This design was run with a modified .lib file in place of the original IHP SG13G2 PDK's. Gate delays, capacitances and power were changed (see the excerpt below), so these are not the results of the original IHP SG13G2. The PDK's .lef, .gds and wire RC files are unchanged.

[src/rtl/gpio_pkg.sv]
// Shared definitions for the AHB GPIO bank: register offsets, AHB encodings,
// data-phase states and the byte-lane mask helper.
package gpio_pkg;

    localparam logic [4:0] REG_DATA_IN  = 5'h00;
    localparam logic [4:0] REG_DATA_OUT = 5'h04;
    localparam logic [4:0] REG_DIR      = 5'h08;
    localparam logic [4:0] REG_OUT_SET  = 5'h0C;
    localparam logic [4:0] REG_OUT_CLR  = 5'h10;
    localparam logic [4:0] REG_OUT_TGL  = 5'h14;
    localparam logic [4:0] REG_IRQ_EN   = 5'h18;
    localparam logic [4:0] REG_IRQ_STAT = 5'h1C;

    localparam int PORT_STRIDE = 32'h20;

    localparam logic [1:0] HTRANS_IDLE   = 2'b00;
    localparam logic [1:0] HTRANS_BUSY   = 2'b01;
    localparam logic [1:0] HTRANS_NONSEQ = 2'b10;
    localparam logic [1:0] HTRANS_SEQ    = 2'b11;

    localparam logic [2:0] HSIZE_BYTE = 3'd0;
    localparam logic [2:0] HSIZE_HALF = 3'd1;
    localparam logic [2:0] HSIZE_WORD = 3'd2;

    localparam logic HRESP_OKAY  = 1'b0;
    localparam logic HRESP_ERROR = 1'b1;

    typedef enum logic [1:0] {
        DP_OKAY = 2'd0,
        DP_ERR1 = 2'd1,
        DP_ERR2 = 2'd2
    } dp_state_e;

    function automatic logic [3:0] byte_mask(input logic [2:0] size, input logic [1:0] addr);
        logic [3:0] m;
        case (size)
            HSIZE_BYTE: m = 4'b0001 << addr;
            HSIZE_HALF: m = addr[1] ? 4'b1100 : 4'b0011;
            default:    m = 4'b1111;
        endcase
        return m;
    endfunction

endpackage

[src/rtl/gpio_sync.sv]
// Per-bit input synchroniser followed by a history stage; flags edges on the
// synchronised value.
module gpio_sync
    import gpio_pkg::*;
#(
    parameter int WIDTH      = 16,
    parameter int STAGES     = 2,
    parameter int BOTH_EDGES = 0
) (
    input  logic             i_clk,
    input  logic             i_rst_n,
    input  logic [WIDTH-1:0] i_pin,
    output logic [WIDTH-1:0] o_sync,
    output logic [WIDTH-1:0] o_edge
);

    logic [WIDTH-1:0] r_stage [STAGES];
    logic [WIDTH-1:0] r_hist;

    always_ff @(posedge i_clk) begin
        if (!i_rst_n) begin
            for (int s = 0; s < STAGES; s++) r_stage[s] <= '0;
            r_hist <= '0;
        end else begin
            r_stage[0] <= i_pin;
            for (int s = 1; s < STAGES; s++) r_stage[s] <= r_stage[s-1];
            r_hist <= r_stage[STAGES-1];
        end
    end

    assign o_sync = r_stage[STAGES-1];
    assign o_edge = (o_sync & ~r_hist) | ((BOTH_EDGES != 0) ? (~o_sync & r_hist) : '0);

endmodule

[src/rtl/ahb_gpio_bank.sv]
// AHB-Lite GPIO slave: N_PORTS ports with direction, atomic set/clear/toggle,
// synchronised inputs and edge interrupts with sticky W1C status.
module ahb_gpio_bank
    import gpio_pkg::*;
#(
    parameter int                    DATA_WIDTH     = 32,
    parameter int                    ADDR_WIDTH     = 32,
    parameter logic [ADDR_WIDTH-1:0] START_ADDR     = '0,
    parameter int                    N_PORTS        = 2,
    parameter int                    PORT_WIDTH     = 16,
    parameter int                    SYNC_STAGES    = 2,
    parameter int                    IRQ_BOTH_EDGES = 0
) (
    input  logic                          HCLK,
    input  logic                          HRESETn,
    input  logic [ADDR_WIDTH-1:0]         haddr,
    input  logic [DATA_WIDTH-1:0]         hwdata,
    output logic [DATA_WIDTH-1:0]         hrdata,
    input  logic                          hwrite,
    input  logic                          hsel,
    input  logic [1:0]                    htrans,
    input  logic [2:0]                    hsize,
    output logic                          hready,
    output logic                          hresp,
    input  logic [N_PORTS*PORT_WIDTH-1:0] gpio_in,
    output logic [N_PORTS*PORT_WIDTH-1:0] gpio_out,
    output logic [N_PORTS*PORT_WIDTH-1:0] gpio_oe,
    output logic                          irq
);

    dp_state_e r_state, w_state_nxt;

    logic [ADDR_WIDTH-1:0] w_off;
    logic [2:0]            w_port;
    logic [4:0]            w_reg;
    logic [3:0]            w_bmask;
    logic                  w_in_range, w_accept, w_xfer, w_err;

    logic                  r_wr_vld_p1;
    logic [2:0]            r_port_p1;
    logic [4:0]            r_reg_p1;
    logic [3:0]            r_bmask_p1;
    logic [DATA_WIDTH-1:0] r_hrdata, w_rdata, w_lane;
    logic [PORT_WIDTH-1:0] w_wbits, w_keep;
    logic                  r_irq, w_irq_any;

    logic [PORT_WIDTH-1:0] r_dout [N_PORTS], r_dir [N_PORTS], r_ien [N_PORTS], r_stat [N_PORTS];
    logic [PORT_WIDTH-1:0] w_dout_nxt [N_PORTS], w_dir_nxt [N_PORTS];
    logic [PORT_WIDTH-1:0] w_ien_nxt [N_PORTS], w_stat_nxt [N_PORTS];
    logic [PORT_WIDTH-1:0] w_sync [N_PORTS], w_edge [N_PORTS];

    // Address phase: decode and qualify; new requests are ignored while stalling in ERR1
    assign w_off      = haddr - START_ADDR;
    assign w_port     = w_off[7:5];
    assign w_reg      = {w_off[4:2], 2'b00};
    assign w_bmask    = byte_mask(hsize, w_off[1:0]);
    assign w_in_range = w_off < ADDR_WIDTH'(N_PORTS * PORT_STRIDE);
    assign w_accept   = (r_state != DP_ERR1);
    assign w_xfer     = hsel && (htrans == HTRANS_NONSEQ || htrans == HTRANS_SEQ) && w_accept;
    assign w_err      = !w_in_range
                     || (hwrite && w_reg == REG_DATA_IN)
                     || (hsize > HSIZE_WORD)
                     || (hsize == HSIZE_HALF && w_off[0])
                     || (hsize == HSIZE_WORD && w_off[1:0] != 2'b00);

    // Data phase: write data lanes; unselected lanes contribute zero
    assign w_lane  = {{8{r_bmask_p1[3]}}, {8{r_bmask_p1[2]}}, {8{r_bmask_p1[1]}}, {8{r_bmask_p1[0]}}};
    assign w_wbits = PORT_WIDTH'(hwdata & w_lane);
    assign w_keep  = PORT_WIDTH'(w_lane);

    genvar gp;
    generate
        for (gp = 0; gp < N_PORTS; gp++) begin : g_port
            gpio_sync #(
                .WIDTH      (PORT_WIDTH),
                .STAGES     (SYNC_STAGES),
                .BOTH_EDGES (IRQ_BOTH_EDGES)
            ) u_sync (
                .i_clk   (HCLK),
                .i_rst_n (HRESETn),
                .i_pin   (gpio_in[gp*PORT_WIDTH +: PORT_WIDTH]),
                .o_sync  (w_sync[gp]),
                .o_edge  (w_edge[gp])
            );
            assign gpio_out[gp*PORT_WIDTH +: PORT_WIDTH] = r_dout[gp] & r_dir[gp];
            assign gpio_oe[gp*PORT_WIDTH +: PORT_WIDTH]  = r_dir[gp];
        end
    endgenerate

    always_comb begin
        w_irq_any = 1'b0;
        for (int p = 0; p < N_PORTS; p++) begin
            w_dout_nxt[p] = r_dout[p];
            w_dir_nxt[p]  = r_dir[p];
            w_ien_nxt[p]  = r_ien[p];
            w_stat_nxt[p] = r_stat[p];
            if (r_wr_vld_p1 && r_port_p1 == 3'(p)) begin
                case (r_reg_p1)
                    REG_DATA_OUT: w_dout_nxt[p] = (r_dout[p] & ~w_keep) | w_wbits;
                    REG_DIR:      w_dir_nxt[p]  = (r_dir[p] & ~w_keep) | w_wbits;
                    REG_OUT_SET:  w_dout_nxt[p] = r_dout[p] | w_wbits;
                    REG_OUT_CLR:  w_dout_nxt[p] = r_dout[p] & ~w_wbits;
                    REG_OUT_TGL:  w_dout_nxt[p] = r_dout[p] ^ w_wbits;
                    REG_IRQ_EN:   w_ien_nxt[p]  = (r_ien[p] & ~w_keep) | w_wbits;
                    REG_IRQ_STAT: w_stat_nxt[p] = r_stat[p] & ~w_wbits;
                    default: ;
                endcase
            end
            // Edge set is OR-ed after the W1C so a coincident edge wins
            w_stat_nxt[p] = w_stat_nxt[p] | (w_edge[p] & r_ien[p]);
            w_irq_any     = w_irq_any | (|(r_stat[p] & r_ien[p]));
        end
    end

    // Read data comes from next-state values so a read right behind a write sees it
    always_comb begin
        w_rdata = '0;
        if (w_xfer && !hwrite && !w_err) begin
            for (int p = 0; p < N_PORTS; p++) begin
                if (w_port == 3'(p)) begin
                    case (w_reg)
                        REG_DATA_IN:  w_rdata = DATA_WIDTH'(w_sync[p]);
                        REG_DATA_OUT: w_rdata = DATA_WIDTH'(w_dout_nxt[p]);
                        REG_DIR:      w_rdata = DATA_WIDTH'(w_dir_nxt[p]);
                        REG_IRQ_EN:   w_rdata = DATA_WIDTH'(w_ien_nxt[p]);
                        REG_IRQ_STAT: w_rdata = DATA_WIDTH'(w_stat_nxt[p]);
                        default:      w_rdata = '0;
                    endcase
                end
            end
        end
    end

    always_ff @(posedge HCLK) begin
        if (!HRESETn) r_state <= DP_OKAY;
        else          r_state <= w_state_nxt;
    end

    always_comb begin
        w_state_nxt = r_state;
        hready      = 1'b1;
        hresp       = HRESP_OKAY;
        case (r_state)
            DP_OKAY: if (w_xfer && w_err) w_state_nxt = DP_ERR1;
            DP_ERR1: begin
                hready      = 1'b0;
                hresp       = HRESP_ERROR;
                w_state_nxt = DP_ERR2;
            end
            DP_ERR2: begin
                hresp       = HRESP_ERROR;
                w_state_nxt = (w_xfer && w_err) ? DP_ERR1 : DP_OKAY;
            end
            default: w_state_nxt = DP_OKAY;
        endcase
    end

    always_ff @(posedge HCLK) begin
        if (!HRESETn) begin
            r_wr_vld_p1 <= 1'b0;
            r_port_p1   <= '0;
            r_reg_p1    <= '0;
            r_bmask_p1  <= '0;
            r_hrdata    <= '0;
            r_irq       <= 1'b0;
            for (int p = 0; p < N_PORTS; p++) begin
                r_dout[p] <= '0;
                r_dir[p]  <= '0;
                r_ien[p]  <= '0;
                r_stat[p] <= '0;
            end
        end else begin
            r_wr_vld_p1 <= w_xfer && hwrite && !w_err;
            r_port_p1   <= w_port;
            r_reg_p1    <= w_reg;
            r_bmask_p1  <= w_bmask;
            r_hrdata    <= w_rdata;
            r_irq       <= w_irq_any;
            for (int p = 0; p < N_PORTS; p++) begin
                r_dout[p] <= w_dout_nxt[p];
                r_dir[p]  <= w_dir_nxt[p];
                r_ien[p]  <= w_ien_nxt[p];
                r_stat[p] <= w_stat_nxt[p];
            end
        end
    end

    assign hrdata = r_hrdata;
    assign irq    = r_irq;

endmodule
[config.mk]
export PLATFORM = ihp-sg13g2
export DESIGN_NAME = ahb_gpio_bank
export DESIGN_NICKNAME = d
export VERILOG_FILES = /design/src/rtl/gpio_pkg.sv /design/src/rtl/gpio_sync.sv /design/src/rtl/ahb_gpio_bank.sv
export SDC_FILE = /design/constraint.sdc
export NUM_CORES = 1
export LEC_CHECK = 0
export BUFFER_PORTS_ARGS = -buffer_cell sg13g2_buf_2
export CAP_MARGIN = 20
export CORE_ASPECT_RATIO = 0.6
export CORE_MARGIN = 20
export CORE_UTILIZATION = 58
export CTS_CLUSTER_SIZE = 8
export DETAILED_ROUTE_END_ITERATION = 6
export HOLD_SLACK_MARGIN = 0.08
export LIB_FILES = /design/modified/sg13g2_stdcell_typ_1p20V_25C.lib
export PLACE_DENSITY = 0.83
export RECOVER_POWER = 50
export SYNTH_ARGS = -nofsm -noshare
export SYNTH_HDL_FRONTEND = slang
export SYNTH_SLANG_ARGS = --single-unit
export TNS_END_PERCENT = 1
[constraint.sdc]
create_clock -name HCLK -period 3 [get_ports HCLK]
set_input_delay 0.3 -clock HCLK [delete_from_list [all_inputs] [get_ports HCLK]]
set_output_delay 0.3 -clock HCLK [all_outputs]
set_load 0.05 [all_outputs]
[ihp-sg13g2_excerpts/config.mk]
# Excerpt of ihp-sg13g2/config.mk
# The design's config.mk overrides what is set with ?=.
export DONT_USE_CELLS += \
sg13g2_lgcp_1 \
sg13g2_sighold \
sg13g2_slgcp_1 \
sg13g2_dfrbp_2
export MIN_ROUTING_LAYER    ?= Metal2
export MAX_ROUTING_LAYER    ?= Metal5
[ihp-sg13g2_excerpts/tech.lef]
# Excerpt of ihp-sg13g2/lef/sg13g2_tech.lef
LAYER Metal1
  TYPE ROUTING ;
  DIRECTION HORIZONTAL ;
  PITCH 0.42 ;
  WIDTH 0.16 ;
END Metal1
LAYER Metal2
  TYPE ROUTING ;
  DIRECTION VERTICAL ;
  PITCH 0.48 ;
  WIDTH 0.20 ;
END Metal2
LAYER Metal3
  TYPE ROUTING ;
  DIRECTION HORIZONTAL ;
  PITCH 0.42 ;
  WIDTH 0.20 ;
END Metal3
LAYER Metal4
  TYPE ROUTING ;
  DIRECTION VERTICAL ;
  PITCH 0.48 ;
  WIDTH 0.20 ;
END Metal4
LAYER Metal5
  TYPE ROUTING ;
  DIRECTION HORIZONTAL ;
  PITCH 0.42 ;
  WIDTH 0.20 ;
END Metal5
# Excerpt of ihp-sg13g2/lef/sg13g2_stdcell.lef
SITE CoreSite
  CLASS CORE ;
  SIZE 0.48 BY 3.78 ;
END CoreSite
[ihp-sg13g2_excerpts/setRC.tcl]
# Excerpt of ihp-sg13g2/setRC.tcl
# kohm/um and pF/um, for estimates until the routed wires are extracted.
set_layer_rc -layer Metal2 -resistance 2.53519E-03 -capacitance 1.69121E-04
set_layer_rc -layer Metal3 -resistance 1.54329E-03 -capacitance 1.82832E-04
set_layer_rc -layer Metal4 -resistance 6.31424E-04 -capacitance 1.66454E-04
set_layer_rc -layer Metal5 -resistance 6.84051E-04 -capacitance 8.57431E-05
set_wire_rc -signal -resistance 2.07259E-03 -capacitance 1.73072E-04
set_wire_rc -clock -resistance 2.48603E-03 -capacitance 1.44812E-04
[ihp-sg13g2_excerpts/modified/cells.lib]
/* modified .lib: these are not the original PDK's values */
/* Excerpt of the modified library that the flow read. Cells: for some kinds of gate, the type with
   the most total area after synthesis of the first run. Some cells of the worst setup path after
   layout of the first run are included. Some of that path's arcs have their delay table, with only
   the index points near the path's slews and loads. Where several tables fit an arc's edges, the
   slowest sets its delay; tables that set no delay on this path are left out. Further tables are
   examples, with their first few index points only. Everything else is left out. */
/* /design/modified/sg13g2_stdcell_typ_1p20V_25C.lib (modified) */
library (sg13g2_stdcell_typ_1p20V_25C) {
  delay_model : table_lookup;
  capacitive_load_unit (1,pf);
  leakage_power_unit : "1pW";
  time_unit : "1ns";
  voltage_unit : "1V";
  nom_voltage : 1.2;
  power_lut_template (POWER_7x7ds1) {
    variable_1 : input_transition_time;
    variable_2 : total_output_net_capacitance;
  }
  lu_table_template (TIMING_DELAY_7x7ds1) {
    variable_1 : input_net_transition;
    variable_2 : total_output_net_capacitance;
  }
  power_lut_template (passive_POWER_7x1ds1) {
    variable_1 : input_transition_time;
  }
  cell (sg13g2_a22oi_1) {
    area : 10.8486;
    cell_leakage_power : 112.481;
    pin (Y) {
      direction : "output";
      function : "!((A1*A2)+(B1*B2))";
      timing () {
        related_pin : "B1";
        timing_sense : negative_unate;
        timing_type : combinational;
        when : "(A1 * !A2)";
        cell_rise (TIMING_DELAY_7x7ds1) {
          index_1 ("0.0186, 0.0966");
          index_2 ("0.001, 0.0234, 0.039");
          values ( \
            "0.0484604, 0.160892, 0.237563", \
            "0.0744546, 0.191443, 0.268351" \
          );
        }
      }
    }
    pin (A1) {
      direction : "input";
      capacitance : 0.00235874;
    }
    pin (A2) {
      direction : "input";
      capacitance : 0.00235272;
    }
    pin (B1) {
      direction : "input";
      capacitance : 0.00230878;
    }
    pin (B2) {
      direction : "input";
      capacitance : 0.0022917;
    }
  }
  cell (sg13g2_and2_1) {
    area : 9.072;
    cell_leakage_power : 132.106;
    pin (X) {
      direction : "output";
      function : "(A*B)";
      timing () {
        related_pin : "A";
        timing_sense : positive_unate;
        timing_type : combinational;
        cell_rise (TIMING_DELAY_7x7ds1) {
          index_1 ("0.0186, 0.0966, 0.174");
          index_2 ("0.001, 0.0234");
          values ( \
            "0.0636456, 0.129679", \
            "0.0945477, 0.161515", \
            "0.114827, 0.182587" \
          );
        }
      }
      internal_power () {
        related_pin : "B";
        rise_power (POWER_7x7ds1) {
          index_1 ("0.0186, 0.0966");
          index_2 ("0.001, 0.0234");
          values ( \
            "0.00866145, 0.00910755", \
            "0.00838818, 0.00878753" \
          );
        }
      }
    }
    pin (A) {
      direction : "input";
      capacitance : 0.00266969;
    }
    pin (B) {
      direction : "input";
      capacitance : 0.00266293;
    }
  }
  cell (sg13g2_buf_1) {
    area : 7.2576;
    cell_leakage_power : 116.936;
    pin (X) {
      direction : "output";
      function : "A";
      timing () {
        related_pin : "A";
        timing_sense : positive_unate;
        timing_type : combinational;
        cell_fall (TIMING_DELAY_7x7ds1) {
          index_1 ("0.0186, 0.0966, 0.174, 0.3294");
          index_2 ("0.001, 0.0234, 0.039");
          values ( \
            "0.062184, 0.127311, 0.168473", \
            "0.100868, 0.16772, 0.20896", \
            "0.124397, 0.192888, 0.234256", \
            "0.156615, 0.229615, 0.270871" \
          );
        }
      }
    }
    pin (A) {
      direction : "input";
      capacitance : 0.00201442;
    }
  }
  cell (sg13g2_dfrbpq_1) {
    area : 48.9888;
    cell_leakage_power : 607.514;
    pin (Q) {
      direction : "output";
      function : "IQ";
      timing () {
        related_pin : "CLK";
        timing_sense : non_unate;
        timing_type : rising_edge;
        cell_fall (TIMING_DELAY_7x7ds1) {
          index_1 ("0.0186, 0.0966, 0.174");
          index_2 ("0.001, 0.0234");
          values ( \
            "0.0987424, 0.133836", \
            "0.122812, 0.157986", \
            "0.138993, 0.174148" \
          );
        }
      }
    }
    pin (CLK) {
      direction : "input";
      capacitance : 0.00202187;
      internal_power () {
        rise_power (passive_POWER_7x1ds1) {
          index_1 ("0.0186, 0.0966, 0.174");
          values ( \
            "0.00784323, 0.00756895, 0.0075877" \
          );
        }
      }
    }
    pin (D) {
      direction : "input";
      capacitance : 0.00103632;
    }
    pin (RESET_B) {
      direction : "input";
      capacitance : 0.00371326;
    }
    ff (IQ,IQN) {
      clear : "RESET_B'";
      clocked_on : "CLK";
      next_state : "D";
    }
  }
  cell (sg13g2_inv_1) {
    area : 5.4432;
    cell_leakage_power : 54.1828;
    pin (Y) {
      direction : "output";
      function : "!(A)";
      timing () {
        related_pin : "A";
        timing_sense : negative_unate;
        timing_type : combinational;
        cell_rise (TIMING_DELAY_7x7ds1) {
          index_1 ("0.0186, 0.0966, 0.174");
          index_2 ("0.001, 0.0234, 0.039");
          values ( \
            "0.0213873, 0.0882928, 0.133262", \
            "0.0414267, 0.132474, 0.179236", \
            "0.0514377, 0.167471, 0.219686" \
          );
        }
      }
    }
    pin (A) {
      direction : "input";
      capacitance : 0.00215059;
    }
  }
  cell (sg13g2_mux2_1) {
    area : 18.144;
    cell_leakage_power : 300.534;
    pin (X) {
      direction : "output";
      function : "(!S*A0)+(S*A1)";
      timing () {
        related_pin : "A0";
        timing_sense : positive_unate;
        timing_type : combinational;
        cell_rise (TIMING_DELAY_7x7ds1) {
          index_1 ("0.0186, 0.0966, 0.174");
          index_2 ("0.001, 0.0234");
          values ( \
            "0.0629876, 0.119291", \
            "0.0913016, 0.14787", \
            "0.110569, 0.16785" \
          );
        }
      }
      internal_power () {
        related_pin : "S";
        rise_power (POWER_7x7ds1) {
          index_1 ("0.0186, 0.0966");
          index_2 ("0.001, 0.0234");
          values ( \
            "0.00626297, 0.00652559", \
            "0.00619995, 0.00644924" \
          );
        }
      }
    }
    pin (A0) {
      direction : "input";
      capacitance : 0.002002;
    }
    pin (A1) {
      direction : "input";
      capacitance : 0.00207692;
    }
    pin (S) {
      direction : "input";
      capacitance : 0.00363622;
    }
  }
  cell (sg13g2_nand2_1) {
    area : 7.2576;
    cell_leakage_power : 73.121;
    pin (Y) {
      direction : "output";
      function : "!(A*B)";
      timing () {
        related_pin : "B";
        timing_sense : negative_unate;
        timing_type : combinational;
        cell_fall (TIMING_DELAY_7x7ds1) {
          index_1 ("0.6408, 1.263");
          index_2 ("0.001, 0.0234");
          values ( \
            "0.079373, 0.222561", \
            "0.102942, 0.3027" \
          );
        }
      }
    }
    pin (A) {
      direction : "input";
      capacitance : 0.00202015;
    }
    pin (B) {
      direction : "input";
      capacitance : 0.00208468;
    }
  }
  cell (sg13g2_nor2_1) {
    area : 7.2576;
    cell_leakage_power : 77.1189;
    pin (Y) {
      direction : "output";
      function : "!(A+B)";
      timing () {
        related_pin : "B";
        timing_sense : negative_unate;
        timing_type : combinational;
        cell_fall (TIMING_DELAY_7x7ds1) {
          index_1 ("0.0186, 0.0966, 0.174");
          index_2 ("0.001, 0.0234");
          values ( \
            "0.0263264, 0.0884887", \
            "0.0518358, 0.143737", \
            "0.0654523, 0.184988" \
          );
        }
      }
    }
    pin (A) {
      direction : "input";
      capacitance : 0.0022197;
    }
    pin (B) {
      direction : "input";
      capacitance : 0.00213091;
    }
  }
  cell (sg13g2_o21ai_1) {
    area : 9.072;
    cell_leakage_power : 112.71;
    pin (Y) {
      direction : "output";
      function : "!((A1+A2)*B1)";
      timing () {
        related_pin : "B1";
        timing_sense : negative_unate;
        timing_type : combinational;
        when : "(!A1 * A2)";
        cell_fall (TIMING_DELAY_7x7ds1) {
          index_1 ("0.0966, 0.174");
          index_2 ("0.001, 0.0234");
          values ( \
            "0.0425945, 0.136871", \
            "0.0517559, 0.164886" \
          );
        }
      }
    }
    pin (A1) {
      direction : "input";
      capacitance : 0.00296696;
    }
    pin (A2) {
      direction : "input";
      capacitance : 0.00293973;
    }
    pin (B1) {
      direction : "input";
      capacitance : 0.00282447;
    }
  }
  cell (sg13g2_or2_1) {
    area : 9.072;
    cell_leakage_power : 99.9586;
    pin (X) {
      direction : "output";
      function : "(A+B)";
      timing () {
        related_pin : "A";
        timing_sense : positive_unate;
        timing_type : combinational;
        cell_rise (TIMING_DELAY_7x7ds1) {
          index_1 ("0.0186, 0.0966");
          index_2 ("0.001, 0.0234, 0.039");
          values ( \
            "0.037202, 0.0807451, 0.109411", \
            "0.0617301, 0.105618, 0.134319" \
          );
        }
      }
    }
    pin (A) {
      direction : "input";
      capacitance : 0.00232062;
    }
    pin (B) {
      direction : "input";
      capacitance : 0.00215929;
    }
  }
  cell (sg13g2_tiehi) {
    area : 7.2576;
    cell_leakage_power : 63.292;
    pin (L_HI) {
      direction : "output";
      function : "1";
    }
  }
  cell (sg13g2_xor2_1) {
    area : 14.5152;
    cell_leakage_power : 197.754;
    pin (X) {
      direction : "output";
      function : "(A^B)";
      timing () {
        related_pin : "A";
        timing_sense : non_unate;
        timing_type : combinational;
        cell_rise (TIMING_DELAY_7x7ds1) {
          index_1 ("0.0186, 0.0966, 0.174");
          index_2 ("0.001, 0.0234");
          values ( \
            "0.0546154, 0.17732", \
            "0.0812258, 0.208103", \
            "0.0975105, 0.234016" \
          );
        }
      }
    }
    pin (A) {
      direction : "input";
      capacitance : 0.00614744;
    }
    pin (B) {
      direction : "input";
      capacitance : 0.0054951;
    }
  }
}
Results with the modified .lib:
* After elaboration in Yosys (flattened, before gate mapping)
Memories as Yosys holds them, arrays and structs flattened.
Cells that the tools add are included.
** Storage, ports and cells
- Output and inout port bits :: 99
- Bits in writable memories :: 192
- Bits in registers :: 78
- Bits of input ports :: 105
- Word-level logic and storage cells :: 159
- Memories kept :: 6
** Cells by class
- Bitwise operators :: 48
- Mux-type cells :: 41
- Equality and inequality tests :: 21
- Shift operators :: 1
- Magnitude comparators :: 2
- Reduce and logical (&&, ||, !) cells :: 30
** Memories
- g_port[0].u_sync.r_stage :: depth 2, bits a word 16, read ports 2, clocked after memory_dff 0, write ports 2, line gpio_sync.sv:17 : logic [WIDTH-1:0] r_stage [STAGES];
- g_port[1].u_sync.r_stage :: depth 2, bits a word 16, read ports 2, clocked after memory_dff 0, write ports 2, line gpio_sync.sv:17
- r_dir :: depth 2, bits a word 16, read ports 2, clocked after memory_dff 0, write ports 2, line ahb_gpio_bank.sv:47 : logic [PORT_WIDTH-1:0] r_dout [N_PORTS], r_dir [N_PORTS], r_ien [N_PORTS], r_stat [N_PORTS];
- r_dout :: depth 2, bits a word 16, read ports 2, clocked after memory_dff 0, write ports 2, line ahb_gpio_bank.sv:47
- r_ien :: depth 2, bits a word 16, read ports 2, clocked after memory_dff 0, write ports 2, line ahb_gpio_bank.sv:47
- r_stat :: depth 2, bits a word 16, read ports 2, clocked after memory_dff 0, write ports 2, line ahb_gpio_bank.sv:47
** Operators with widths (count)
- $mux W16 :: 27
- $and A16 B16 Y16 :: 19
- $or A16 B16 Y16 :: 10
- $pmux W16 S5 :: 2
- $pmux W16 S4 :: 2
- $not A16 Y16 :: 4
- $lt A32 B7 Y1 const B :: 1
- $mux W32 :: 1
- $reduce_or A16 Y1 :: 2
- $xor A16 B16 Y16 :: 2
- $eq A5 B5 Y1 const B :: 4
- $or A1 B1 Y1 :: 13
- $eq A3 B1 Y1 const B :: 4
- $logic_and A1 B1 Y1 :: 12
- $eq A5 B4 Y1 const B :: 2
- $logic_not A3 Y1 :: 3
- $eq A2 B2 Y1 const B :: 3
- $eq A3 B2 Y1 const B :: 2
- $eq A3 B3 Y1 const B :: 2
- $pmux W2 S3 :: 1
- $eq A5 B3 Y1 const B :: 1
- $logic_not A5 Y1 :: 1
- $logic_or A1 B1 Y1 :: 5
- $mux W1 :: 5
- other kinds (12) :: 15

* Depth between registers and ports, before layout
Gate-level depths: netlist of the first run.
- Word-level depth :: 9
- Mapped depth :: 10
- Gate-level depth less buffers :: 7

* Hierarchy
A second synthesis of the first run with hierarchy kept.
** Second synthesis, totals
- Cells, all modules :: 1355
- Area total of the unflattened synthesis :: 23174.3 sq um
** Modules (own cells, without submodules)
- ahb_gpio_bank :: instances 1, sequential area each 7642.3 sq um, cells each 1087, area an instance 16885.6 sq um
- gpio_sync :: instances 2, sequential area each 2351.5 sq um, cells each 134, area an instance 3144.4 sq um

* Worst setup path before layout of the first run
OpenSTA, ideal clock, no wires.
- Path kind :: input-to-reg
- Start point :: in haddr[9]
- End point :: reg r_hrdata[10] (netlist: hrdata[10])
- Path buffers :: 1
- Setup slack :: 1.684 ns
- Arrival :: 1.242 ns
- Cell stages on the path :: 7
- Setup time :: 0.074 ns
- Data required time :: 2.926 ns
- Cells stage by stage :: nor4_2 > and4_1 > nand4_1 > nor4_2 > nor2b_2 > buf_8 > a21o_1
** On the way
- Cells in the longest elaborated chain, start to end :: 9
** RTL lines
- start: declaration :: line ahb_gpio_bank.sv:16 : input logic [ADDR_WIDTH-1:0] haddr,
- $lt A32 B7 Y1 :: line ahb_gpio_bank.sv:57 : assign w_in_range = w_off < ADDR_WIDTH'(N_PORTS * PORT_STRIDE);
- $logic_not A1 Y1 :: line ahb_gpio_bank.sv:60 : assign w_err = !w_in_range
- $logic_or A1 B1 Y1 :: line ahb_gpio_bank.sv:61 : || (hwrite && w_reg == REG_DATA_IN)
- $logic_or A1 B1 Y1 :: line ahb_gpio_bank.sv:62 : || (hsize > HSIZE_WORD)
- $logic_or A1 B1 Y1 :: line ahb_gpio_bank.sv:63 : || (hsize == HSIZE_HALF && w_off[0])
- $logic_or A1 B1 Y1 :: line ahb_gpio_bank.sv:64 : || (hsize == HSIZE_WORD && w_off[1:0] != 2'b00);
- $logic_not A1 Y1 :: line ahb_gpio_bank.sv:118 : if (w_xfer && !hwrite && !w_err) begin
- $logic_and A1 B1 Y1 :: line ahb_gpio_bank.sv:118
- $reduce_and A2 Y1 (no line)
- end signal: assignment :: line ahb_gpio_bank.sv:177 : r_hrdata <= w_rdata;
- end: declaration :: line ahb_gpio_bank.sv:43 : logic [DATA_WIDTH-1:0] r_hrdata, w_rdata, w_lane;
No other way between the ends.
A chain may end at the register's enable or synchronous reset.

* Final worst setup path of the first run
- Start point :: reg r_port_p1[2]
- End point :: reg r_hrdata[4] (netlist: hrdata[4])
** On the way
- Cells in the longest elaborated chain, start to end :: 7
- Elaborated cells on any way between the ends :: 18
- Classes of those cells :: 1 x eq/ne; 12 x mux; 2 x bitwise; 3 x reduce/logical
** RTL lines
- start: declaration :: line ahb_gpio_bank.sv:40 : logic [2:0] r_port_p1;
- start signal: assignment :: line ahb_gpio_bank.sv:174 : r_port_p1 <= w_port;
- $logic_not A3 Y1 :: line ahb_gpio_bank.sv:97 : if (r_wr_vld_p1 && r_port_p1 == 3'(p)) begin
- $logic_and A1 B1 Y1 :: line ahb_gpio_bank.sv:97
- $mux W16 :: line ahb_gpio_bank.sv:97
- $or A16 B16 Y16 :: line ahb_gpio_bank.sv:110 : w_stat_nxt[p] = w_stat_nxt[p] | (w_edge[p] & r_ien[p]);
- $pmux W16 S5 :: line ahb_gpio_bank.sv:121 : case (w_reg)
- $mux W16 :: line ahb_gpio_bank.sv:120 : if (w_port == 3'(p)) begin
- $mux W32 (*) :: line ahb_gpio_bank.sv:120
Every way passes the cells marked *; elsewhere a longest branch is shown, timed or not.

* Cells and area after synthesis of the first run, for the excerpt's cell types
** Instances and area
- dfrbpq_1 :: count 252, area 12345.2 sq um
- and2_1 :: count 246, area 2231.7 sq um
- mux2_1 :: count 65, area 1179.4 sq um
- o21ai_1 :: count 124, area 1124.9 sq um
- a22oi_1 :: count 85, area 922.1 sq um
- nand2_1 :: count 111, area 805.6 sq um
- buf_1 :: count 109, area 791.1 sq um
- nor2_1 :: count 81, area 587.9 sq um
- inv_1 :: count 21, area 114.3 sq um
- or2_1 :: count 8, area 72.6 sq um
- xor2_1 :: count 1, area 14.5 sq um
- tiehi :: count 1, area 7.3 sq um
- types not in the excerpt (20) :: count 266, area 2821.4 sq um
- all cells :: count 1370, area 23017.9 sq um

* Slew, load and delay along the final worst setup path of the first run
With extracted wires. A load is pins plus wire; the timer also models wire resistance, so a delay can differ from the table's value at that load.
** Launch
- Path kind :: reg-to-reg
- Clock arrival at the launching flip-flop :: 0.3373 ns
** Arc by arc
- dfrbpq_1 :: arc CLK -> Q, edge in and out rise -> fall, input wire delay 0.0000 ns, slew at the input 0.0276 ns, fanout 2, load capacitance 0.0062 pF, arc delay 0.1096 ns
- nand2b_1 :: arc A_N -> Y, edge in and out fall -> fall, input wire delay 0.0001 ns, slew at the input 0.0182 ns, fanout 5, load capacitance 0.0275 pF, arc delay 0.1187 ns
- buf_1 :: arc A -> X, edge in and out fall -> fall, input wire delay 0.0007 ns, slew at the input 0.1121 ns, fanout 6, load capacitance 0.0224 pF, arc delay 0.1698 ns
- buf_1 :: arc A -> X, edge in and out fall -> fall, input wire delay 0.0001 ns, slew at the input 0.0925 ns, fanout 7, load capacitance 0.0263 pF, arc delay 0.1730 ns
- nor4_1 :: arc A -> Y, edge in and out fall -> rise, input wire delay 0.0004 ns, slew at the input 0.1036 ns, fanout 8, load capacitance 0.0421 pF, arc delay 0.7566 ns
- nand2_1 :: arc B -> Y, edge in and out rise -> fall, input wire delay 0.0006 ns, slew at the input 0.8805 ns, fanout 1, load capacitance 0.0047 pF, arc delay 0.1156 ns
- a22oi_1 :: arc B1 -> Y, edge in and out fall -> rise, input wire delay 0.0000 ns, slew at the input 0.0892 ns, fanout 2, load capacitance 0.0104 pF, arc delay 0.1207 ns
- nor2_1 :: arc B -> Y, edge in and out rise -> fall, input wire delay 0.0002 ns, slew at the input 0.1082 ns, fanout 1, load capacitance 0.0038 pF, arc delay 0.0658 ns
- o21ai_1 :: arc A1 -> Y, edge in and out fall -> rise, input wire delay 0.0000 ns, slew at the input 0.0425 ns, fanout 1, load capacitance 0.0109 pF, arc delay 0.1206 ns
- o21ai_1 :: arc B1 -> Y, edge in and out rise -> fall, input wire delay 0.0003 ns, slew at the input 0.1187 ns, fanout 1, load capacitance 0.0055 pF, arc delay 0.0654 ns
** End of the path
- Arrival :: 2.1556 ns
- Data required time :: 3.2523 ns
- Setup slack :: 1.0967 ns

Results with the modified .lib:
==> results of run 1 <==
[cells in the final DEF, fill, tap and decap left out, types with 21 or more instances in the layout]
master             n
sg13g2_a21oi_1    34
sg13g2_a22oi_1    85
sg13g2_and2_1    246
sg13g2_buf_1     186
sg13g2_buf_16     32
sg13g2_buf_2      90
sg13g2_dfrbpq_1  252
sg13g2_inv_1      21
sg13g2_mux2_1     65
sg13g2_nand2_1   111
sg13g2_nand2b_1   30
sg13g2_nand3_1    24
sg13g2_nor2_1     81
sg13g2_nor2b_1    40
sg13g2_nor4_1     23
sg13g2_o21ai_1   124
sg13g2_tiehi     252
[worst reg2reg max path: cells and delay by family (launching register included)]
family / cells / stage delay [ns]
AND/OR/NAND/NOR: 4 / 1.07
AO/OA/AOI/OAI: 3 / 0.31
buffers and inverters: 2 / 0.34
flip-flops: 1 / 0.11
[registers in the layout, summed over array words and instances, names as in the netlist]
name	flops
g_port.u_sync.r_hist	32
g_port.u_sync.r_stage	64
hrdata	16
irq	1
r_bmask_p1	2
r_dir	32
r_dout	32
r_ien	32
r_port_p1	3
r_reg_p1	3
r_stat	32
r_state	2
r_wr_vld_p1	1
[cell usage after synthesis]
library cell / instances / area share [%]
sg13g2_a21o_1: 15 / 0.83
sg13g2_a21oi_1: 34 / 1.3
sg13g2_a221oi_1: 13 / 0.82
sg13g2_a22oi_1: 85 / 4.0
sg13g2_and2_1: 246 / 9.7
sg13g2_and3_1: 4 / 0.22
sg13g2_and4_1: 5 / 0.32
sg13g2_buf_1: 109 / 3.4
sg13g2_buf_2: 23 / 0.91
sg13g2_buf_4: 6 / 0.38
sg13g2_buf_8: 2 / 0.20
sg13g2_dfrbpq_1: 252 / 54
sg13g2_inv_1: 21 / 0.50
sg13g2_mux2_1: 65 / 5.1
sg13g2_nand2_1: 111 / 3.5
sg13g2_nand2b_1: 30 / 1.2
sg13g2_nand3_1: 24 / 0.95
sg13g2_nand3b_1: 9 / 0.50
sg13g2_nand4_1: 18 / 0.85
sg13g2_nor2_1: 81 / 2.6
sg13g2_nor2b_1: 40 / 1.6
sg13g2_nor2b_2: 1 / 0.055
sg13g2_nor3_1: 11 / 0.43
sg13g2_nor3_2: 2 / 0.14
sg13g2_nor4_1: 22 / 1.0
sg13g2_nor4_2: 4 / 0.38
sg13g2_o21ai_1: 124 / 4.9
sg13g2_or2_1: 8 / 0.32
sg13g2_or3_1: 2 / 0.11
sg13g2_tiehi: 1 / 0.032
sg13g2_tielo: 1 / 0.032
sg13g2_xor2_1: 1 / 0.063
[how the worst max path moves through the flow]
stage	startpoint	endpoint	slack, ns	cells past startpoint
floorplan	haddr[9]	hrdata[10]	1.68	7
global placement	haddr[9]	hrdata[6]	1.17	9
detailed placement	haddr[9]	hrdata[7]	1.09	9
CTS	r_port_p1[2]	hrdata[4]	1.14	9
global route	r_port_p1[2]	hrdata[4]	0.98	9
finish	r_port_p1[2]	hrdata[4]	1.10	9
[report_power, final]
group	total (mW)	internal [mW]	switching, mW
Clock	2.21	1.38	0.834
Sequential	3.29	3.27	0.0180
Combinational	0.281	0.0900	0.191
Total	5.78	4.74	1.04
[layer usage]
| layer | GRT usage (%) | routed length (um) |
|---|---|---|
| Metal2 | 30.47 | 26760 |
| Metal3 | 18.37 | 23050 |
| Metal4 | 0.8238 | 3935 |
| Metal5 | 0 | 194 |
[cell families (layout without fill, tap and decap cells)]
| group | Yosys count | count (layout) | share of synthesized area (%) |
|---|---|---|---|
| flip-flops | 252 | 252 | 53.63 |
| other | 2 | 268 | 0.06306 |
| buffers and inverters | 161 | 357 | 5.423 |
| AO/OA/AOI/OAI | 271 | 271 | 11.88 |
| XOR/XNOR | 1 | 1 | 0.06306 |
| AND/OR/NAND/NOR | 618 | 618 | 23.81 |
| multiplexers | 65 | 65 | 5.124 |
[through the flow]
step	cell area (um^2)	hold slack, ns
floorplan	24950	0.1754
global placement	26150	0.1770
detailed placement	26150	0.1768
CTS	27840	0.08232
global route	27950	0.08078
finish	27950	0.1081
[final cells by class]
| class | count | area (um^2) | area share (%) |
|---|---|---|---|
| sequential | 252 | 12350 | 44.17 |
| multi-input combinational | 955 | 9402 | 33.64 |
| timing repair buffer | 294 | 2468 | 8.829 |
| tie | 268 | 1945 | 6.959 |
| clock buffer | 41 | 1664 | 5.953 |
| inverter | 21 | 114.3 | 0.4090 |
| clock inverter | 1 | 10.89 | 0.03895 |
[timing repair]
item                      CTS  global route
hold endpoints to repair    1            16
resized for setup           0             0
hold buffers                1            16
==> results list, run 1 <==
- Category of cells accounting for the largest share of critical-path delay: simple AND/OR/NAND/NOR gates
- Result of the run: completed
* Worst-case register-to-register setup slack: 1.10 ns
- The number of placed instances, taps included, is 1773.
- Initial antenna violation count: 0
- From left edge to right edge, the die measures 297.2 um.
- The cell area that synthesis handed to floorplanning was 0.02302 mm^2.
- Avg WL per Cell: 29.45 um
- After layout, the minimum clock period comes to 1.903 ns.
- The clock passes through at most 3 buffers.
- Sequential element share of the synthesized area: 53.63%
* Remaining Overflow, GRT: 0
* Final worst clock skew: 0.01037 ns
- Total power for the finished layout comes to 5.781 mW.
- The congestion estimate from routability-driven global placement came to 0.5449.
- Routed via count divided by cell count: 6.047
* Maximum level of the CTS H-tree: 3
* Worst path buffer plus inverter count: 2
- Final count of hold timing violations: 0
- Per-instance average area after synthesis: 16.80 um^2
* Maximum capacitance violations: 0
* Number of standard cells in the final layout excluding fillers: about 1800
* Yosys warnings: 1
- Input and output buffers added on the ports amount to between 150 and 200.
* Clock transition at the registers of the reported paths: 0.03 ns
* Slowest stage cell, crit path: sg13g2_nor4_1
* Post-Route Setup TNS: 0 ns
* Remaining number of nets flagged by the antenna check after routing: 0
- Initial core utilization: 59.29%
- Number of DRC violations after detailed-routing iteration 0: 832
- Arrival time at the worst endpoint: 2.16 ns
- The largest single stage delay on the critical path is 0.76 ns.
- Critical path peak fanout: 8
- The max-fanout violation count came to 0.
* FILL cells: 1801
- From bottom edge to top edge, the die measures 194.3 um.
* Cell depth of the worst min-delay path: 2
- Clock root buffer master: sg13g2_buf_8
- Number of buffers inserted by post-CTS setup repair: 0
* Count of cells along the worst register-to-register path: 9
* Period utilisation layout: 63.44%
- The routed layout has 11078 vias.
* Maximum vdd ir drop: between 0.004 and 0.005 V
- Critical path class: flip-flop to flip-flop
- Global-route wire length before repair: 80.22 mm
- DRC violation count after routing: 0
- Count of final setup violators: 0
- Derived from the worst setup path, the maximum achievable clock frequency is about 530 MHz.
- The netlist uses 32 different library cells.
* RSZ-0062 raised after global routing: false
- For the worst setup path, the data required time is 3.25 ns.
- At the placement stage, the worst setup path has a slack of around 1.1 ns.
- Register bit count reported by yosys: 252
* Number of inserted diodes: 0
* CP startpoint kind: flip-flop
- Cells with a size suffix above 1 make up 7.587% of the layout.
- Standard-cell row count: 40
- Synthesis handed over a netlist of 1370 instances.
- Entering global routing, the biggest net connects 9 pins.
* Area grow syn2layout: 21.41%
- Total CTS buffers: 41
- Detailed Place HPWL: 42.50 mm
- Worst skew pair latency: 0.35 ns
* Post-Route WL: approximately 54 mm
- For this design the top-level I/O count stands at 204.
- The net count of the finished layout is 1938.
- For the pin with the worst max-slew slack, the measured transition is 0.8805 ns.
- The final number of max-transition violations was 0.
* Setup WS post-layout: 1.097 ns
* Worst R2R End: hrdata[4]
- Once layout is complete, the utilization of the core stands at a little under three quarters.
- The first detailed-routing pass took 7 iterations.
- Cell leakage power: 908.2 nW
- Type of the worst min-delay path: input pin to flip-flop
- During tapcell insertion the tool placed 0 well taps.
- The core region is 0.03883 mm^2.
- The startpoint identified for the worst hold timing path is gpio_in[25].
* Via count of the first global-routing pass: ~11000
- Chain of cells forming the critical path: nand2b_1, buf_1, buf_1, nor4_1, nand2_1, a22oi_1, nor2_1, o21ai_1, o21ai_1
- Across every metal layer, demand over resource in global routing totals between 10% and 20%.
- Headroom to the max-slew limit came out at between 60 and 70%.
- FF-to-FF Start: r_port_p1[2]
- Counting every sink on the clock net gives 252.
- Power spread over the standard cell area amounts to 206.8 mW/mm^2.
- The worst setup path is captured at a flip-flop.
- The path with the worst hold slack has its endpoint at g_port[1].u_sync.r_stage[0][9].
- Total die area: 0.05775 mm^2
- CTS tree: done
(Power assumes the default switching activity.)
==> inputs of run 2 (changes only) <==
Settings changed: CORE_UTILIZATION 58 to 52, PLACE_DENSITY 0.83 to 0.79.
Clock period 3 ns to 1.6 ns, I/O delays scaled along.
Results with the modified .lib:
==> results list, run 2 (same netlist as run 1, synthesis figures left out) <==
* Largest stage delay on the critical path: 0.43 ns (-0.33 ns)
- The worst path in the final design needs a cycle of 1.560 ns, including I/O delays and setup.
- The global-route wire length before repair came to 82.98 mm (+3.4%).
* Endpoint type of the worst setup path: flip-flop
- Cell leakage power: 1150 nW (+27%)
- Die span in y: 203.0 um (+4.5%)
- Maximum level of the CTS H-tree: 3 (unchanged)
- The data required time at the worst endpoint came to 1.85 ns (-1.40 ns).
- The core utilization of the finished layout was 66.97% (-5.0 points).
- The worst clock skew on the final layout was 0.01204 ns (+0.001670 ns).
- Net count of the finished layout: 1999 (+3.1%)
* Worst skew pair latency: 0.35 ns (about the same)
- The die width is 311.6 um (+4.9%).
* Detailed-routing wirelength on Metal2: 27.42 mm (+2.5%)
- The total CTS buffers came to 41 (unchanged).
* Max-slew headroom at the worst pin: 84.70% (+20 points)
- Number of buffers on the longest clock path: 3 (unchanged)
- The power density over the cells was 378.0 mW/mm^2 (+83%).
* Post-Route Setup TNS: 0 ns (unchanged)
- Int Pwr: 8.923 mW (+88%)
* Final count of pins violating max slew: 0 (unchanged)
- The net switching power of the design is 1.974 mW (+89%).
* Type of the worst min-delay path: input pin to flip-flop
* Area of the core region: 0.04306 mm^2 (+11%)
- Via count of the first global-routing pass: 11243 (+4.1%)
- The worst voltage drop across the vdd grid was 0.01323 V (+220%).
* Num ports: 204 (unchanged)
- The clock edge transition at the registers on the reported setup and hold paths is 0.03 ns (about the same).
* Number of DRC violations after detailed-routing iteration 0: 667 (-20%)
- The number of setup violations in the final report came to 0 (unchanged).
- Via Count: 11035 (-0.39%)
* Portion of total power attributed to combinational logic: 5.4% (+0.5 points)
- The count of inserted tapcells came to 0 (unchanged).
- RSZ-0062 raised after global routing: false
- CP startpoint kind: input pin
* Detailed Place HPWL: 43.25 mm (+1.8%)
* Clock root buffer master: sg13g2_buf_8
- The worst-case hold slack is 0.1224 ns (+0.01432 ns).
* Worst path buffer plus inverter count: 5 (+3)
* Number of inserted diodes: 0 (unchanged)
- Upper clock frequency limit: about 640 MHz
- Leaving out fill and tap cells, the most frequent cells in the layout are sg13g2_dfrbpq_1 (252), sg13g2_tiehi (252), sg13g2_and2_1 (246).
- Most used cell, CP: sg13g2_buf_2
- Result of the run: completed
- Routed Metal4 length: 3.411 mm (-13%)
- Initial core utilization: 53.47% (-5.8 points)
* Number of buffers inserted by post-CTS setup repair: 0 (unchanged)
- The count of TritonRoute iterations in the first routing pass came to 5 (-2).
- Routed via count divided by cell count: 5.829 (-3.6%)
- The share of layout cells above drive strength 1 is 8.452% (+0.86 points).
* Number of flip-flops under the largest register name: 64 (unchanged)
* GRT Resource Usage Total: 11.19% (-0.82 points)
- Area grow syn2layout: 25.24%
- The maximum fanout count along the critical path came to 7 (-1).
- The setup path with the least slack is of type input pin to flip-flop.
- The final wirelength came to 55.10 mm (+2.1%).
* Buffers added on ports: 170 (unchanged)
* Placer's final routability congestion estimate: 0.5518 (+1.3%)
- Avg WL per Cell: 29.11 um (-1.2%)
- Number of standard cells in the final layout excluding fillers: 1893 (+3.3%)
- The register with the most flip-flops in the final layout is g_port.u_sync.r_stage.
* Total die area: 0.06326 mm^2 (+9.5%)
- Clock sink total: 252 (unchanged)
- Remaining number of nets flagged by the antenna check after routing: 0 (unchanged)
* Standard-cell row count: 42 (+5.0%)
- Dpl cells: 1796 (+1.3%)
* Metal3 Wirelength: 24.11 mm (+4.6%)
- The count of maximum capacitance violations was 0 (unchanged).
- The switching part of the total came to 18.11% (+0.062 points).
- Clock network fraction of design power: 38.1% (-0.2 points)
* Initial antenna violation count: 0 (unchanged)
* Arrival time at the worst endpoint: 1.81 ns (-0.35 ns)
* Remaining Overflow, GRT: 0 (unchanged)
- DRC violation count after routing: 0 (unchanged)
* Chain of cells forming the critical path: dlygate4sd3_1, buf_2, nor3_2, buf_2, buf_2, buf_1, nand2_1, o21ai_1, nor4_1, o21ai_1
- The largest net degree at the start of global routing was 9 (unchanged).
- Top layer reached by signal wires: Metal5
* Final count of hold timing violations: 0 (unchanged)
- Slowest stage cell, crit path: sg13g2_dlygate4sd3_1
- CTS tree: done
- Part of the total power dissipated in sequential elements: 56.6% (-0.3 points)
- Transition time of the tightest slew-check pin: 0.3837 ns (-0.4968 ns)
- The max-fanout violation count is 0 (unchanged).
* Category of cells accounting for the largest share of critical-path delay: buffers and inverters
* Period utilisation layout: 97.52%
==> run 2: cell count changes in the layout (fill, tap and decap cells not counted), moves of 2 or more <==
cell and change:
sg13g2_buf_8 +2, sg13g2_dlygate4sd3_1 +38, sg13g2_buf_2 +14, sg13g2_nor4_2 +2
sg13g2_buf_1 +6, sg13g2_nor4_1 -2
==> run 2: per-stage QoR <==
stage / cell area, um^2 / total power, mW / setup WS (ns)
final: 28830 / 10.90 / 0.03974
after global routing: 28830 / 11.22 / 0.0005709
after CTS: 28930 / 10.91 / 0.07212
after detailed placement: 26380 / 6.711 / 0.07899
after global placement: 26380 / 6.694 / 0.1200
after floorplan: 24950 / 6.520 / 0.4242
==> run 2: final timing paths <==
kind	to	from	slack, ns	depth (start not counted)
setup / recovery	hrdata[0]	haddr[4]	0.04	10
hold / removal	r_ien[0][29]	hwdata[13]	0.12	3
setup reg to reg	hrdata[0]	r_port_p1[2]	0.07	9
hold reg to reg	g_port[1].u_sync.r_stage[0][18]	g_port[1].u_sync.r_stage[0][2]	0.18	1
==> run 2: area by class of cell <==
cell class	instances	area, um^2
fillers	2096	14220
flip-flops and latches	252	12350
multi-input cells	955	9431
repair buffers	355	3320
tie cells	268	1945
clock buffers	41	1664
inverters	21	116.1
clock inverters	1	10.89
==> run 2: worst min-delay path, stage by stage <==
cell           delay [ns]
sg13g2_buf_2         0.10
sg13g2_mux2_1        0.11
sg13g2_and2_1        0.07
==> run 2: timing repair <==
| item | CTS | global route |
|---|---|---|
| endpoints found under the hold margin | 50 | 1 |
| hold buffers | 54 | 1 |
| setup endpoints to repair | 0 | 8 |
| gates resized for setup | 0 | 10 |
==> run 2: layer usage <==
layer / track usage (%) / vias to the layer above
Metal1: - / 5613
Metal2: 26.97 / 4878
Metal3: 18.08 / 532
Metal4: 0.6193 / 12
Metal5: 0.06441 / -
==> run 2: power by group through the flow <==
stage | logic (mW) | clock network [mW] | registers [mW]
floorplan | 0.319 | 0 | 6.20
global placement | 0.477 | 0 | 6.22
detailed placement | 0.491 | 0 | 6.22
CTS | 0.558 | 4.18 | 6.17
global route | 0.646 | 4.40 | 6.17
finish | 0.585 | 4.15 | 6.17
==> inputs of run 3 (changes only) <==
Settings changed: CORE_ASPECT_RATIO 0.6 to default.
Results with the modified .lib:
==> results list, run 3 (same netlist as run 1, synthesis figures left out) <==
- The final number of max-transition violations is 0 (unchanged).
- Initial core utilization: 53.64% (+0.18 points)
- The tree is rooted in a sg13g2_buf_8.
- Period utilisation layout: 99.69% (+2.2 points)
- The final critical path time including I/O delays and setup came to 1.595 ns (+0.03485 ns).
- The CTS sink count is 252 (unchanged).
* Maximum capacitance violations: 0 (unchanged)
- Via count of the first global-routing pass: 10886 (-3.2%)
- The final antenna-violating net count was 0 (unchanged).
* Endpoint type of the worst setup path: flip-flop
- The internal power of the cells came to 8.925 mW (about the same).
- The average wire per cell in the routed design is 29.56 um (+1.5%).
* DRC violation count after routing: 0 (unchanged)
- Result of the run: completed
- Number of flip-flops under the largest register name: 64 (unchanged)
- The critical path data arrival time was 1.85 ns (+0.04 ns).
- Leaving out fill and tap cells, the most frequent cells in the layout are sg13g2_dfrbpq_1 (252), sg13g2_tiehi (252), sg13g2_and2_1 (246).
* CTS tree: done
- Portion of total power attributed to combinational logic: 5.4% (about the same)
* Total die area: 0.06270 mm^2 (-0.87%)
- The tightest min-delay check is of the input pin to flip-flop type.
- Ranked by flip-flop count, first place goes to g_port.u_sync.r_stage.
- Worst R2R End: hrdata[10]
* Hold Startpoint: hwdata[3]
- Max-fanout violation count: 0 (unchanged)
- Area grow syn2layout: 25.87%
- The number of vias in the routed layout was 11426 (+3.5%).
- The worst clock skew on the final layout is 0.008368 ns (-0.003673 ns).
* Dpl cells: 1814 (+1.0%)
- The final total power was 10.91 mW (+0.12%).
* Number of search-and-repair iterations in the first detailed-routing pass: 5 (unchanged)
* Die width: 250.4 um (-20%)
- Final count of hold timing violations: 0 (unchanged)
* Total CTS buffers: 41 (unchanged)
- Clock network fraction of design power: 38.0% (about the same)
- Maximum number of pins on one net before global-route repair: 9 (unchanged)
* Clock transition at the registers of the reported paths: 0.03 ns (about the same)
- Post-Route WL: 56.28 mm (+2.1%)
- The maximum fanout count along the critical path was 5 (-2).
- Cell depth of the worst min-delay path: 4 (+1)
- Worst-case register-to-register setup slack: 0.06 ns (about the same)
* Area of all placed cells without fillers: 0.02898 mm^2 (+0.50%)
- The initial antenna violation count was 0 (unchanged).
- The data required time at the worst endpoint came to 1.86 ns (about the same).
- Number of standard cells in the final layout excluding fillers: 1904 (+0.58%)
- Number of DRC violations after detailed-routing iteration 0: 1120 (+68%)
* Transition time of the tightest slew-check pin: 0.3774 ns (-0.006281 ns)
- FF-to-FF Start: r_port_p1[2]
- The count of inserted tapcells came to 0 (unchanged).
- The final net count was 2010 (+0.55%).
- The total routing resource utilization after global routing was 11.63% (+0.44 points).
- Count of final setup violators: 0 (unchanged)
- The clock insertion delay at the later pin of the skew report was 0.35 ns (about the same).
* RSZ-0062 raised after global routing: true
- Number of buffers on the longest clock path: 3 (unchanged)
* Number of buffers inserted by post-CTS setup repair: 0 (unchanged)
- Routed via count divided by cell count: 6.001 (+2.9%)
* Die span in y: 250.4 um (+23%)
- Buffers added on ports: 170 (unchanged)
- Cell leakage power: 1126 nW (-2.1%)
- Area after DPL: 0.02661 mm^2 (+0.89%)
- The worst-case hold slack came to 0.1155 ns (-0.006928 ns).
* Maximum vdd ir drop: 0.006686 V (-49%)
- The site row count was 54 (+29%).
- The residual overflow from global routing is 0 (unchanged).
- The global-route wire length before repair was 82.28 mm (-0.84%).
* Power density relative to cell area: 376.5 mW/mm^2 (-0.38%)
- The net switching power of the design is 1.984 mW (+0.52%).
* Num ports: 204 (unchanged)
* Hold-critical path endpoint: r_stat[0][19]
- Placer's final routability congestion estimate: 0.5377 (-2.6%)
* Final core area utilization: 67.52% (+0.55 points)
- The worst setup path is launched from an input pin.
- The worst setup path is of the input pin to flip-flop kind.
- Start point of the critical path: haddr[7]
- The share of layout cells above drive strength 1 came to 9.559% (+1.1 points).
- Count of cells along the worst register-to-register path: 9 (unchanged)
- Part of the total power dissipated in sequential elements: 56.5% (about the same)
- The headroom to the max-slew limit was 84.95% (+0.25 points).
- Number of inserted diodes: 0 (unchanged)
- Switching share of power: 18.18% (+0.074 points)
- Upper clock frequency limit: 626.9 MHz (-2.2%)
* Maximum level of the CTS H-tree: 3 (unchanged)
* Area of the core region: 0.04291 mm^2 (-0.33%)
- The sum of net half-perimeters after detailed placement is 43.70 mm (+1.0%).
run 3: area by class of cell:
cell class / count / area, um^2
clock buffer: 41 / 1664
clock inverter: 1 / 10.89
fill: 2105 / 13940
inverter: 21 / 114.3
multi-input combinational: 955 / 9438
sequential: 252 / 12350
tie: 268 / 1945
timing repair buffer: 366 / 3458
run 3: through the flow:
step / TNS, ns / worst slack (ns)
finish: 0 / 0.004891
global route: -0.02782 / -0.01014
CTS: 0 / 0.002917
detailed placement: 0 / 0.03462
global placement: 0 / 0.08664
floorplan: 0 / 0.4242
run 3: per-layer routing:
layer	global-route usage [%]	vias up	routed length (um)
Metal1	-	5652	-
Metal2	30.63	5070	28510
Metal3	16.66	698	22480
Metal4	0.8165	6	5242
Metal5	0	-	35
run 3: critical path, stage by stage:
cell                  delay (ns)
sg13g2_dlygate4sd3_1        0.43
sg13g2_buf_2                0.10
sg13g2_or2_1                0.08
sg13g2_nor4_1               0.15
sg13g2_nand4_1              0.16
sg13g2_nor4_2               0.27
sg13g2_nand2_1              0.16
sg13g2_buf_1                0.20
sg13g2_o21ai_1              0.14
run 3: how the worst max path moves through the flow:
stage,endpoint,cells past startpoint
detailed placement,hrdata[4],9
finish,hrdata[15],9
global placement,hrdata[4],9
floorplan,hrdata[10],7
global route,hrdata[9],9
CTS,hrdata[4],9
run 3: timing repair:
action                                  4_1_cts  5_1_grt
hold endpoints to repair                     44        0
gates resized for setup                       0        5
endpoints found under the setup margin        0        6
hold buffers                                 48        0
run 3: power groups by stage:
stage | clock, mW | sequential (mW) | combinational [mW]
floorplan | 0 | 6.20 | 0.319
global placement | 0 | 6.22 | 0.496
detailed placement | 0 | 6.22 | 0.506
CTS | 4.16 | 6.17 | 0.567
global route | 4.38 | 6.17 | 0.651
finish | 4.15 | 6.17 | 0.592
